`src/rtl/uart_tx_fsm_pkg.sv`:
```
// Shared constants for the UART transmit FSM: state encodings,
// data width, parity modes and the parity helper.
package uart_tx_fsm_pkg;

    localparam int DATA_W = 8;

    localparam logic [2:0] ST_IDLE   = 3'd0;
    localparam logic [2:0] ST_START  = 3'd1;
    localparam logic [2:0] ST_DATA   = 3'd2;
    localparam logic [2:0] ST_PARITY = 3'd3;
    localparam logic [2:0] ST_STOP   = 3'd4;

    localparam logic PAR_EVEN = 1'b0;
    localparam logic PAR_ODD  = 1'b1;

    function automatic logic calc_par(
        input logic [DATA_W-1:0] d,
        input logic              odd
    );
        return (odd == PAR_ODD) ? ~^d : ^d;
    endfunction

endpackage

```
`src/rtl/uart_tx_fsm_if.sv`:
```
// Host-side byte interface of the UART transmitter.
// master: host (drives tx_data/tx_data_en); slave: transmitter (drives tx_rdy).
interface uart_tx_fsm_if;
    import uart_tx_fsm_pkg::*;

    logic [DATA_W-1:0] tx_data;
    logic              tx_data_en;
    logic              tx_rdy;

    modport master (output tx_data, output tx_data_en, input tx_rdy);
    modport slave  (input tx_data, input tx_data_en, output tx_rdy);

endinterface

```
`src/rtl/uart_tx_fsm.sv`:
```
// Frame-level UART transmitter with one-entry holding register.
// Ports: i_clk, i_rst_n (async low), i_tx_ce (bit-rate enable),
//   bus (host byte handshake), o_tx_busy, o_tx_done, o_txd (idle high).
module uart_tx_fsm
    import uart_tx_fsm_pkg::*;
#(
    parameter bit PARITY_EN  = 1'b1,
    parameter bit PARITY_ODD = 1'b0,
    parameter int STOP_BITS  = 1
) (
    input  logic               i_clk,
    input  logic               i_rst_n,
    input  logic               i_tx_ce,
    uart_tx_fsm_if.slave       bus,
    output logic               o_tx_busy,
    output logic               o_tx_done,
    output logic               o_txd
);

    localparam logic LAST_STOP = (STOP_BITS == 2);

    logic [2:0]        r_state;
    logic [DATA_W-1:0] r_hold;
    logic              r_hold_full;
    logic [DATA_W-1:0] r_shift;
    logic              r_par;
    logic [2:0]        r_bit_cnt;
    logic              r_stop_cnt;
    logic              r_txd;
    logic              r_done;

    logic w_accept;
    logic w_last_stop;
    logic w_load;

    assign w_accept    = bus.tx_data_en & ~r_hold_full;
    assign w_last_stop = (r_state == ST_STOP) & (r_stop_cnt == LAST_STOP);
    // A queued byte starts either from idle or straight out of the last
    // stop bit, which is what gives zero-gap back-to-back frames.
    assign w_load      = i_tx_ce & r_hold_full
                       & ((r_state == ST_IDLE) | w_last_stop);

    always_ff @(posedge i_clk or negedge i_rst_n) begin
        if (!i_rst_n) begin
            r_state     <= ST_IDLE;
            r_hold      <= '0;
            r_hold_full <= 1'b0;
            r_shift     <= '0;
            r_par       <= 1'b0;
            r_bit_cnt   <= '0;
            r_stop_cnt  <= 1'b0;
            r_txd       <= 1'b1;
            r_done      <= 1'b0;
        end else begin
            r_done <= 1'b0;

            if (w_load) begin
                r_hold_full <= 1'b0;
            end else if (w_accept) begin
                r_hold_full <= 1'b1;
                r_hold      <= bus.tx_data;
            end

            if (i_tx_ce) begin
                case (r_state)
                    ST_START: begin
                        r_txd     <= r_shift[0];
                        r_bit_cnt <= '0;
                        r_state   <= ST_DATA;
                    end
                    ST_DATA: begin
                        if (r_bit_cnt == 3'd7) begin
                            r_stop_cnt <= 1'b0;
                            if (PARITY_EN) begin
                                r_txd   <= r_par;
                                r_state <= ST_PARITY;
                            end else begin
                                r_txd   <= 1'b1;
                                r_state <= ST_STOP;
                            end
                        end else begin
                            r_txd     <= r_shift[1];
                            r_shift   <= {1'b0, r_shift[DATA_W-1:1]};
                            r_bit_cnt <= r_bit_cnt + 3'd1;
                        end
                    end
                    ST_PARITY: begin
                        r_txd      <= 1'b1;
                        r_stop_cnt <= 1'b0;
                        r_state    <= ST_STOP;
                    end
                    ST_STOP: begin
                        if (w_last_stop) begin
                            r_done <= 1'b1;
                            if (!r_hold_full) begin
                                r_txd   <= 1'b1;
                                r_state <= ST_IDLE;
                            end
                        end else begin
                            r_stop_cnt <= 1'b1;
                        end
                    end
                    default: ;
                endcase
            end

            if (w_load) begin
                r_shift <= r_hold;
                r_par   <= calc_par(r_hold, PARITY_ODD);
                r_txd   <= 1'b0;
                r_state <= ST_START;
            end
        end
    end

    assign bus.tx_rdy = ~r_hold_full;
    assign o_tx_busy  = (r_state != ST_IDLE);
    assign o_tx_done  = r_done;
    assign o_txd      = r_txd;

endmodule

```
`src/flat_wrapper.sv`:
```
// flat-port wrapper written by rule: the top's interface ports become plain ports
module uart_tx_fsm_flat import uart_tx_fsm_pkg::*;
#(
    parameter bit PARITY_EN  = 1'b1,
    parameter bit PARITY_ODD = 1'b0,
    parameter int STOP_BITS  = 1
)
  (i_clk, i_rst_n, i_tx_ce, o_tx_busy, o_tx_done, o_txd, bus_tx_data, bus_tx_data_en, bus_tx_rdy);
  uart_tx_fsm_if bus_i ();
  input  logic i_clk;
  input  logic i_rst_n;
  input  logic i_tx_ce;
  output logic o_tx_busy;
  output logic o_tx_done;
  output logic o_txd;
  input wire logic [$bits(bus_i.tx_data)-1:0] bus_tx_data;
  input wire logic [$bits(bus_i.tx_data_en)-1:0] bus_tx_data_en;
  output wire logic [$bits(bus_i.tx_rdy)-1:0] bus_tx_rdy;
  assign bus_i.tx_data = bus_tx_data;
  assign bus_i.tx_data_en = bus_tx_data_en;
  assign bus_tx_rdy = bus_i.tx_rdy;
  uart_tx_fsm #(.PARITY_EN(PARITY_EN), .PARITY_ODD(PARITY_ODD), .STOP_BITS(STOP_BITS)) u_core (.i_clk(i_clk), .i_rst_n(i_rst_n), .i_tx_ce(i_tx_ce), .bus(bus_i), .o_tx_busy(o_tx_busy), .o_tx_done(o_tx_done), .o_txd(o_txd));
endmodule
```
`config.mk`:
```
export PLATFORM = asap7
export DESIGN_NAME = uart_tx_fsm_flat
export DESIGN_NICKNAME = d
export VERILOG_FILES = /design/src/rtl/uart_tx_fsm_pkg.sv /design/src/rtl/uart_tx_fsm_if.sv /design/src/rtl/uart_tx_fsm.sv /design/src/flat_wrapper.sv
export SDC_FILE = /design/constraint.sdc
export NUM_CORES = 1
export LEC_CHECK = 0
export BUFFER_PORTS_ARGS = -buffer_cell BUFx3_ASAP7_75t_R
export CAP_MARGIN = 20
export CORE_UTILIZATION = 61
export CORNER = BC
export CTS_BUF_LIST = BUFx8_ASAP7_75t_R
export CTS_CLUSTER_DIAMETER = 8
export DETAILED_ROUTE_END_ITERATION = 12
export GPL_ROUTABILITY_DRIVEN = 0
export PLACE_DENSITY = 0.83
export SLEW_MARGIN = 20
export SYNTH_ARGS = -nofsm -noshare
export SYNTH_HDL_FRONTEND = slang
export SYNTH_SLANG_ARGS = --single-unit
```
`constraint.sdc`:
```
# times in ps, capacitances in fF
create_clock -name i_clk -period 230 [get_ports i_clk]
set_clock_uncertainty 10 [all_clocks]
set_input_delay 34.5 -clock i_clk [delete_from_list [all_inputs] [get_ports i_clk]]
set_output_delay 34.5 -clock i_clk [all_outputs]
set_load 1 [all_outputs]
```
==> results of run 1 <==
==> synthesized netlist by cell type (all sizes together), types with 2 or more instances <==
master	number	area, µm²
XNOR2	6	0.962
AO221	2	0.321
INV	19	0.846
AND2	4	0.350
OA211	3	0.350
BUF	12	1.31
OAI22	2	0.292
NOR2	3	0.262
AND3	9	0.787
OA21	10	1.02
DFFASRHQN	27	10.2
AOI21	7	0.816
AND5	6	0.700
AO21	11	0.962
OAI21	2	0.233
OR3	6	0.525
NAND2	12	1.11
OR4	2	0.204
AND4	2	0.204
AOI211	2	0.350
==> flip-flops by register name, indices dropped and copies added (netlist names) <==
register            cells
u_core.r_hold           8
u_core.r_shift          8
u_core.r_bit_cnt        3
u_core.r_state          3
u_core.o_tx_done        1
u_core.o_txd            1
u_core.r_hold_full      1
u_core.r_par            1
u_core.r_stop_cnt       1
==> placed cells by master, fill, tap and decap left out, types with 2 or more instances in the layout <==
cell type and n:
AND4x1 2, OR3x1 6, AOI211x1 2, INVx1 19, OA21x2 10, AND3x1 9
NAND2x1 11, BUFx8 3, AO21x1 11, AO221x2 2, OA211x2 3, XNOR2x2 6
OAI21x1 2, NOR2x1 3, BUFx3 19, AND5x1 6, AND2x2 4, DFFASRHQNx1 27
TIEHIx1 27, AOI21x1 7, OAI22x1 2, OR4x1 2
==> layout make-up <==
type,count,area (µm²)
timing repair buffer,20,1.74
tap,44,1.28
multi-input combinational,97,10.8
clock inverter,1,0.0437
fill,189,9.55
tie,27,1.18
clock buffer,3,0.525
sequential,27,10.2
inverter,19,0.846
==> per-stage QoR <==
stage	power, mW	util	setup WS, ps	instances
final	0.330	0.737	21.9	238
after global routing	0.338	0.737	17.3	238
after CTS	0.331	0.737	22.4	238
after detailed placement	0.219	0.719	28.3	233
after global placement	0.218	0.719	30.9	233
after floorplan	0.207	-	54.6	182
==> worst max-delay path by stage <==
stage | cells after the start | end | start | slack, ps
3_5_place_dp | 4 | u_core.r_shift[4]$_DFFE_PN0P_ | u_core.r_bit_cnt[0]$_DFFE_PN0P_ | 28
5_1_grt | 4 | o_tx_busy | u_core.r_state[2]$_DFFE_PN0P_ | 17
6_report | 4 | o_tx_busy | u_core.r_state[2]$_DFFE_PN0P_ | 22
4_1_cts | 4 | o_tx_busy | u_core.r_state[2]$_DFFE_PN0P_ | 22
3_3_place_gp | 4 | u_core.r_shift[4]$_DFFE_PN0P_ | u_core.r_bit_cnt[0]$_DFFE_PN0P_ | 31
2_1_floorplan | 5 | u_core.r_shift[0]$_DFFE_PN0P_ | u_core.r_state[1]$_DFFE_PN0P_ | 55
==> logic make-up (layout without fill, tap and decap cells) <==
family	after synthesis	in the layout
simple gates	47	47
flops	27	27
buf+inv	31	43
other cells	1	27
xor+xnor	7	7
compound gates	43	43
==> layer usage <==
layer	GRT usage	vias up	wire length, µm
M1	-	587	-
M2	0.150	820	125
M3	0.168	87	214
M4	0.0217	9	34
M5	0.0221	0	7
M6	0	0	0
M7	0	-	0
==> power groups by stage <==
| stage | Combinational [mW] | Sequential [mW] | Clock [mW] |
|---|---|---|---|
| 6_report | 0.0606 | 0.155 | 0.114 |
| 5_1_grt | 0.0630 | 0.156 | 0.120 |
| 4_1_cts | 0.0607 | 0.155 | 0.115 |
| 3_5_place_dp | 0.0602 | 0.159 | 0 |
| 3_3_place_gp | 0.0596 | 0.158 | 0 |
| 2_1_floorplan | 0.0488 | 0.158 | 0 |
==> metrics, run 1 <==
Worst Path Required between 150 and 200 ps; Site Rows 22; Worst VDD drop about 4.9 mV; core area approximately 36 µm²; H-tree Lvls 1; Simple-Gate Fraction of Synth Area 0.199; synth unique cells 35; Slew Viols, Final 0; Syn Area/Cell roughly 0.15 µm²; Main synth FF type DFFASRHQNx1; Initial DRC Count 33; FF-to-FF Start u_core.r_bit_cnt[0]$_DFFE_PN0P_; R2R Setup Slk between 20 and 25 ps; Worst Hold Depth 2; RSZ-0062 raised after global routing false; share of cells above drive strength 1 0.289; combinational power share 0.184; Detailed Place HPWL 294 µm; Tmin final about 210 ps; CP max stage cell DFFASRHQNx1; global route total overflow 0; Die Y between 8 and 9 µm; drc violations 0; Max Cap Viol 0; register area share after synthesis 0.440; worst-path maximum fanout 9; fmax just under 5 GHz; nets between 200 and 250; die width ~8.2 µm; largest net degree at the start of global routing 28; Finished Cell Area approximately 27 µm²; Root Buffer BUFx8; HP Class in -> reg; Routed WL between 300 and 400 µm; final hold viol count 0; crit share post-route 0.905; xor/xnor share of the synthesized area 0.0482; flops & latches, synth 27; Wirelength per Cell 1.61 µm; Power Density 12,400 nW/µm²; adder-cell share of the synthesized area 0; total CTS buffers 3; Initial Utilization 0.642; static leakage ~16 nW; result of the run completed; Sw Share 0.252; drt pass-1 iters 3; Hold Crit Endpoint u_core.r_hold[7]$_DFFE_PN0P_; vias in the first global route ~1,400; Max-Slew Margin vs Limit 0.723; Synth Instances ~160; Antenna Cells 0; Worst setup SP type register; asr flop ratio synth 1.00; Max clock buf depth 2; Vias roughly 1,500; crit path kind reg -> out; crit path cell chain BUFx3 > AND3x1 > INVx1 > BUFx3; RR Endpoint u_core.r_shift[4]$_DFFE_PN0P_; setup TNS 0 ps; Yosys warnings 1; Seq pwr share 0.470; Vias/cell 6.32; Switch Pwr about 83 µW; die footprint about 67 µm²; largest family of logic cells by synthesized area compound AO/OA/AOI/OAI gates; Placement Cell Area about 26 µm²; GRT Resource Usage Total 0.0747; hold_buf cts 1; Crit path top cell by count BUFx3; Compound-Gate Fraction of Synth Area 0.219; kind of cell adding the most delay to the critical path flip-flops; PortBufs 15; Final Setup Violations 0; CTS tree built; first-pass GRT wire length about 630 µm; Worst Path Buf+Inv 3; Hold Slack roughly 1.8 ps; CP arrival 164 ps; Clock Latency Late Sink 35 ps; R2R depth 4; clock power share 0.346; Crit. End Element output port; Least-Margin Pin Slew between 80 and 90 ps; CP max stage delay 63 ps; I/O pin total 16; P_int 247 µW; Post-DRT Antenna Nets 0; post-CTS sizing 0; Synth Cell Area 23.3 µm²; CTS sink count 27; Clock transition at path regs between 10 and 15 ps; HP Start bus_tx_data[7]; area grow syn2layout 14.7%; Setup Buffers After CTS 0
Note: power is estimated with default switching activity, not from simulation.
==> run 2: changes to the inputs <==
--- a/config.mk
+++ b/config.mk
@@ -7,13 +7,13 @@
 export LEC_CHECK = 0
 export BUFFER_PORTS_ARGS = -buffer_cell BUFx3_ASAP7_75t_R
 export CAP_MARGIN = 20
-export CORE_UTILIZATION = 61
+export CORE_UTILIZATION = 55
 export CORNER = BC
 export CTS_BUF_LIST = BUFx8_ASAP7_75t_R
 export CTS_CLUSTER_DIAMETER = 8
 export DETAILED_ROUTE_END_ITERATION = 12
 export GPL_ROUTABILITY_DRIVEN = 0
-export PLACE_DENSITY = 0.83
+export PLACE_DENSITY = 0.79
 export SLEW_MARGIN = 20
 export SYNTH_ARGS = -nofsm -noshare
 export SYNTH_HDL_FRONTEND = slang
==> constraint.sdc (replaced) <==
# times in ps, capacitances in fF
create_clock -name i_clk -period 180 [get_ports i_clk]
set_clock_uncertainty 10 [all_clocks]
set_input_delay 27 -clock i_clk [delete_from_list [all_inputs] [get_ports i_clk]]
set_output_delay 27 -clock i_clk [all_outputs]
set_load 1 [all_outputs]
==> metrics, run 2 (synthesis gave the netlist of run 1 again) <==
CP arrival 210 ps (+46 ps); Slew Viols, Final 0 (unchanged); final hold viol count 0 (unchanged); die footprint 72.4 µm² (+8.2%); Seq pwr share 0.452 (-0.018); HP Class in -> reg; CP max stage cell DFFASRHQNx1; Max-Slew Margin vs Limit 0.854 (+0.131); Setup WS post-layout -5.86 ps (-27.8 ps); share of cells above drive strength 1 0.420 (+0.132); CTS tree built; Sw Share 0.265 (+0.0131); R2R depth 5 (+1); PortBufs 15 (unchanged); Tmin final about 190 ps; Placement Cell Area 27.7 µm² (+6.2%); CTS sink count 27 (unchanged); violated checks setup timing; Detailed Place HPWL 307 µm (+4.5%); Worst Path Required 204 ps (+19 ps); most frequent cells in the layout BUFx3 (39), DFFASRHQNx1 (27), TIEHIx1 (27); vias in the first global route 1,640 (+14%); P_int 322 µW (+30%); Pwr Total 438 µW (+33%); crit path cell chain BUFx3 > INVx2 > OR5x2 > AND3x1 > AO221x2; Switch Pwr 116 µW (+40%); crit path kind reg -> reg; Vias/cell 6.15 (-2.5%); clock power share 0.360 (+0.014); fmax 5.38 GHz; Crit. End Element register; Die Y 8.51 µm (+4.0%); drt pass-1 iters 3 (unchanged); RSZ-0062 raised after global routing true; Least-Margin Pin Slew 46.7 ps (-42.0 ps); drc violations 0 (unchanged); Wirelength per Cell 1.54 µm (-4.0%); Worst VDD drop 6.48 mV (+33%); Routed WL 419 µm (+9.7%); Finished Cell Area 29.8 µm² (+12%); Antenna Cells 0 (unchanged); CP max stage delay 54 ps (-9 ps); core area 40.2 µm² (+11%); Site Rows 23 (+4.5%); nets 239 (+15%); largest registers u_core.r_hold: 8 flops, u_core.r_shift: 8 flops; combinational power share 0.188 (+0.004); Root Buffer BUFx8; Max Cap Viol 0 (unchanged); Post-DRT Antenna Nets 0 (unchanged); Vias 1,674 (+11%); Filler cells 195 (+3.2%); crit share post-route 1.03; Final Setup Violations 10 (+10); Power Density 14,700 nW/µm² (+19%); total CTS buffers 3 (unchanged); Max clock buf depth 2 (unchanged); Initial Utilization 0.579 (-0.0638); area grow syn2layout 28.1%; die width 8.51 µm (+4.0%); Worst setup SP type register; worst-path maximum fanout 8 (-1); pre-CTS setup slack -5.98 ps (-34.2 ps); Worst Hold Depth 3 (+1); GRT Resource Usage Total 0.0785 (+0.00383); Clock transition at path regs 17 ps (+4 ps); static leakage 19.3 nW (+24%); first-pass GRT wire length 712 µm (+12%); H-tree Lvls 1 (unchanged); result of the run finished, violations left; largest net degree at the start of global routing 19 (-32%); most common cell after layout, fill and taps aside BUFx3; Clock Latency Late Sink 37 ps (+2 ps); global route total overflow 0 (unchanged); I/O pin total 16 (unchanged); Initial DRC Count 47 (+42%)
run 2: cell count changes in the layout (fill, tap and decap cells not counted), moves of 2 or more:
cell    previous run  this run
BUFx2              1        11
BUFx3             19        39
INVx1             19        17
BUFx6f             0         2
run 2: worst paths after layout:
| check | startpoint | endpoint | slack, ps |
|---|---|---|---|
| min in group asynchronous | i_rst_n | u_core.r_shift[3]$_DFFE_PN0P_ | 5 |
| max in group asynchronous | i_rst_n | u_core.r_shift[7]$_DFFE_PN0P_ | 114 |
| max reg2reg | u_core.r_state[2]$_DFFE_PN0P_ | u_core.r_shift[0]$_DFFE_PN0P_ | -6 |
| min | bus_tx_data[0] | u_core.r_hold[0]$_DFFE_PN0P_ | 0.02 |
| max | u_core.r_state[2]$_DFFE_PN0P_ | u_core.r_shift[0]$_DFFE_PN0P_ | -6 |
| min reg2reg | u_core.o_txd$_DFFE_PN1P_ | u_core.o_txd$_DFFE_PN1P_ | 30 |
run 2: power by group through the flow:
stage | Combinational (mW) | Sequential [mW] | Clock, mW
floorplan | 0.0623 | 0.202 | 0
global placement | 0.0757 | 0.203 | 0
detailed placement | 0.0764 | 0.203 | 0
CTS | 0.0821 | 0.198 | 0.159
global route | 0.0858 | 0.199 | 0.165
finish | 0.0822 | 0.198 | 0.158
run 2: layout make-up:
| class | instances | area (µm²) | area share |
|---|---|---|---|
| Clock inverter | 1 | 0.102 | 0.00342 |
| Tie cell | 27 | 1.18 | 0.0396 |
| Inverter | 19 | 0.860 | 0.0288 |
| Multi-Input combinational cell | 97 | 11.1 | 0.371 |
| Timing Repair Buffer | 52 | 4.51 | 0.151 |
| Tap cell | 46 | 1.34 | 0.0450 |
| Clock buffer | 3 | 0.525 | 0.0176 |
| Sequential cell | 27 | 10.2 | 0.343 |
run 2: metrics by stage:
step	instances	TNS (ps)	util	hold slack (ps)
2_1_floorplan	182	0	-	-8.79
3_3_place_gp	252	-7.70	0.687	23.9
3_5_place_dp	252	-27.0	0.687	24.3
4_1_cts	271	-8.66	0.738	1.11
5_1_grt	272	-38.1	0.741	0.797
6_report	272	-29.6	0.741	0.0151
run 2: metal layers:
layer | share of wire | track usage | up-vias | routed length, µm
M2 | 0.35 | 0.166 | 942 | 146
M6 | 0 | 0 | 0 | 0
M3 | 0.55 | 0.174 | 70 | 232
M4 | 0.074 | 0.0214 | 11 | 31
M5 | 0.019 | 0.0188 | 0 | 8
M7 | 0 | 0 | - | 0
M1 | - | - | 651 | -
run 2: worst max-delay path: cells and delay by family, from the launching register on:
family                 cells  cell delay [ps]
AOI/OAI and AO/OA          1               24
buffers and inverters      2               25
DFF                        1               54
and+or+nand+nor            2               68
run 2: repair_timing:
item	4_1_cts	5_1_grt
gates resized for setup	4	3
setup endpoints to repair	11	11
cloned	0	0
setup buffers	4	1
hold endpoints to repair	35	0
hold buffers	11	0
pin swaps	0	5
==> run 3: changes to the inputs <==
--- a/config.mk
+++ b/config.mk
@@ -7,13 +7,12 @@
 export LEC_CHECK = 0
 export BUFFER_PORTS_ARGS = -buffer_cell BUFx3_ASAP7_75t_R
 export CAP_MARGIN = 20
-export CORE_UTILIZATION = 55
+export CORE_UTILIZATION = 53
 export CORNER = BC
-export CTS_BUF_LIST = BUFx8_ASAP7_75t_R
 export CTS_CLUSTER_DIAMETER = 8
 export DETAILED_ROUTE_END_ITERATION = 12
 export GPL_ROUTABILITY_DRIVEN = 0
-export PLACE_DENSITY = 0.79
+export PLACE_DENSITY = 0.77
 export SLEW_MARGIN = 20
 export SYNTH_ARGS = -nofsm -noshare
 export SYNTH_HDL_FRONTEND = slang
==> metrics, run 3 (synthesis gave the netlist of run 1 again) <==
Setup WS post-layout -9.17 ps (-3.31 ps); most common cell after layout, fill and taps aside BUFx3; Crit. End Element output port; post-layout util 0.736 (-0.00565); global route total overflow 0 (unchanged); Max-Slew Margin vs Limit 0.693 (-0.161); Worst VDD drop 3.34 mV (-48%); crit path kind reg -> out; violated checks setup timing; drt pass-1 iters 4 (+1); Filler cells 214 (+9.7%); Worst setup SP type register; first-pass GRT wire length 767 µm (+7.7%); R2R depth 5 (unchanged); vias in the first global route 1,699 (+3.6%); FF-to-FF Start u_core.r_bit_cnt[0]$_DFFE_PN0P_; clock power share 0.263 (-0.097); static leakage 21.3 nW (+10%); setup TNS -39.5 ps (-9.82 ps); Power Density 12,300 nW/µm² (-16%); Hold Slack 2.69 ps (+2.68 ps); worst-path maximum fanout 5 (-3); largest net degree at the start of global routing 28 (+9); largest registers u_core.r_hold: 8 flops, u_core.r_shift: 8 flops; Max clock buf depth 2 (unchanged); CTS sink count 27 (unchanged); R2R Setup Slk -5 ps (about the same); Least-Margin Pin Slew 98.2 ps (+51.5 ps); die width 8.63 µm (+1.4%); final hold viol count 0 (unchanged); Antenna Cells 0 (unchanged); H-tree Lvls 1 (unchanged); Post-DRT Antenna Nets 0 (unchanged); Pwr Total 386 µW (-12%); Routed WL 473 µm (+13%); CP arrival 152 ps (-58 ps); Sw Share 0.299 (+0.0337); result of the run finished, violations left; die footprint 74.4 µm² (+2.9%); Finished Cell Area 31.4 µm² (+5.3%); Slew Viols, Final 0 (unchanged); Max Cap Viol 0 (unchanged); Vias/cell 6.34 (+3.0%); core area 42.7 µm² (+6.1%); area of the multi-input gates 11.1 µm² (unchanged); Sequential Area 10.2 µm² (unchanged); I/O pin total 16 (unchanged); Layout Cells excl Fill 293 (+7.7%); Site Rows 24 (+4.3%); Tmin final 189 ps (+3.31 ps); share of cells above drive strength 1 0.465 (+0.0450); Wirelength per Cell 1.61 µm (+4.8%); Placement Cell Area 27.9 µm² (+0.84%); Vias 1,857 (+11%); Seq pwr share 0.512 (+0.060); HP Class in -> reg; Clock Latency Late Sink 40 ps (+3 ps); combinational power share 0.225 (+0.037); most frequent cells in the layout BUFx3 (44), DFFASRHQNx1 (27), TIEHIx1 (27); DP Cell Count 256 (+1.6%); PortBufs 15 (unchanged); total CTS buffers 3 (unchanged); Die Y 8.63 µm (+1.4%); fmax 5.29 GHz (-1.7%); area grow syn2layout 34.9%; nets 258 (+7.9%); HP Start bus_tx_data_en; Initial Utilization 0.545 (-0.0332); Hold Crit Endpoint u_core.r_hold_full$_DFFE_PN0P_; Initial DRC Count 72 (+53%); Worst Hold Depth 3 (unchanged); GRT Resource Usage Total 0.0790 (+0.000542); CTS tree built; RR Endpoint u_core.r_bit_cnt[1]$_DFFE_PN0P_; drc violations 0 (unchanged); crit share post-route 1.05 (+0.0184); pre-CTS setup slack -5.62 ps (+0.362 ps); RSZ-0062 raised after global routing true; Switch Pwr 115 µW (-0.51%); Root Buffer BUFx2; Detailed Place HPWL 331 µm (+7.6%); Worst Path Required 143 ps (-61 ps); Clock transition at path regs 36 ps (+19 ps); Final Setup Violations 13 (+3); P_int 271 µW (-16%)
-- run 3: worst max-delay path, stage by stage (launching register included) --
cell	delay, ps
DFFASRHQNx1	58
BUFx3	19
AND3x1	17
INVx1	6
BUFx3	12
-- run 3: worst max path at each step --
stage                                          from                         endpoint  cells after the start
finish                u_core.r_state[2]$_DFFE_PN0P_                        o_tx_busy                      4
detailed placement  u_core.r_bit_cnt[0]$_DFFE_PN0P_  u_core.r_bit_cnt[1]$_DFFE_PN0P_                      5
global placement      u_core.r_state[0]$_DFFE_PN0P_    u_core.r_shift[4]$_DFFE_PN0P_                      4
floorplan             u_core.r_state[1]$_DFFE_PN0P_    u_core.r_shift[0]$_DFFE_PN0P_                      5
global route          u_core.r_state[2]$_DFFE_PN0P_                        o_tx_busy                      4
CTS                   u_core.r_state[2]$_DFFE_PN0P_                        o_tx_busy                      4
-- run 3: per-layer routing --
metal	routed length, µm	part of all wire	up-vias	GRT usage
M1	-	-	689	-
M2	157	0.33	1009	0.168
M3	254	0.54	134	0.167
M4	42	0.089	23	0.0163
M5	18	0.038	2	0.0314
M6	0	0	0	0
M7	0	0	-	0
-- run 3: layout make-up --
type,count,share of cell area
multi-input combinational,97,0.353
clock inverter,1,0.00279
tie,27,0.0376
timing repair buffer,71,0.201
sequential,27,0.326
inverter,19,0.0279
tap,48,0.0446
clock buffer,3,0.00696
-- run 3: power by group through the flow --
stage,sequential [mW],clock (mW),combinational (mW)
floorplan,0.202,0,0.0623
global placement,0.203,0,0.0765
detailed placement,0.203,0,0.0772
CTS,0.198,0.101,0.0854
global route,0.198,0.106,0.0911
finish,0.198,0.101,0.0871
-- run 3: what timing repair did --
item / CTS / global route
endpoints found under the hold margin: 37 / 2
hold buffers: 17 / 2
resized for setup: 6 / 7
setup endpoints to repair: 16 / 17
cloned: 0 / 1
setup buffers: 8 / 5
pin swaps: 11 / 7
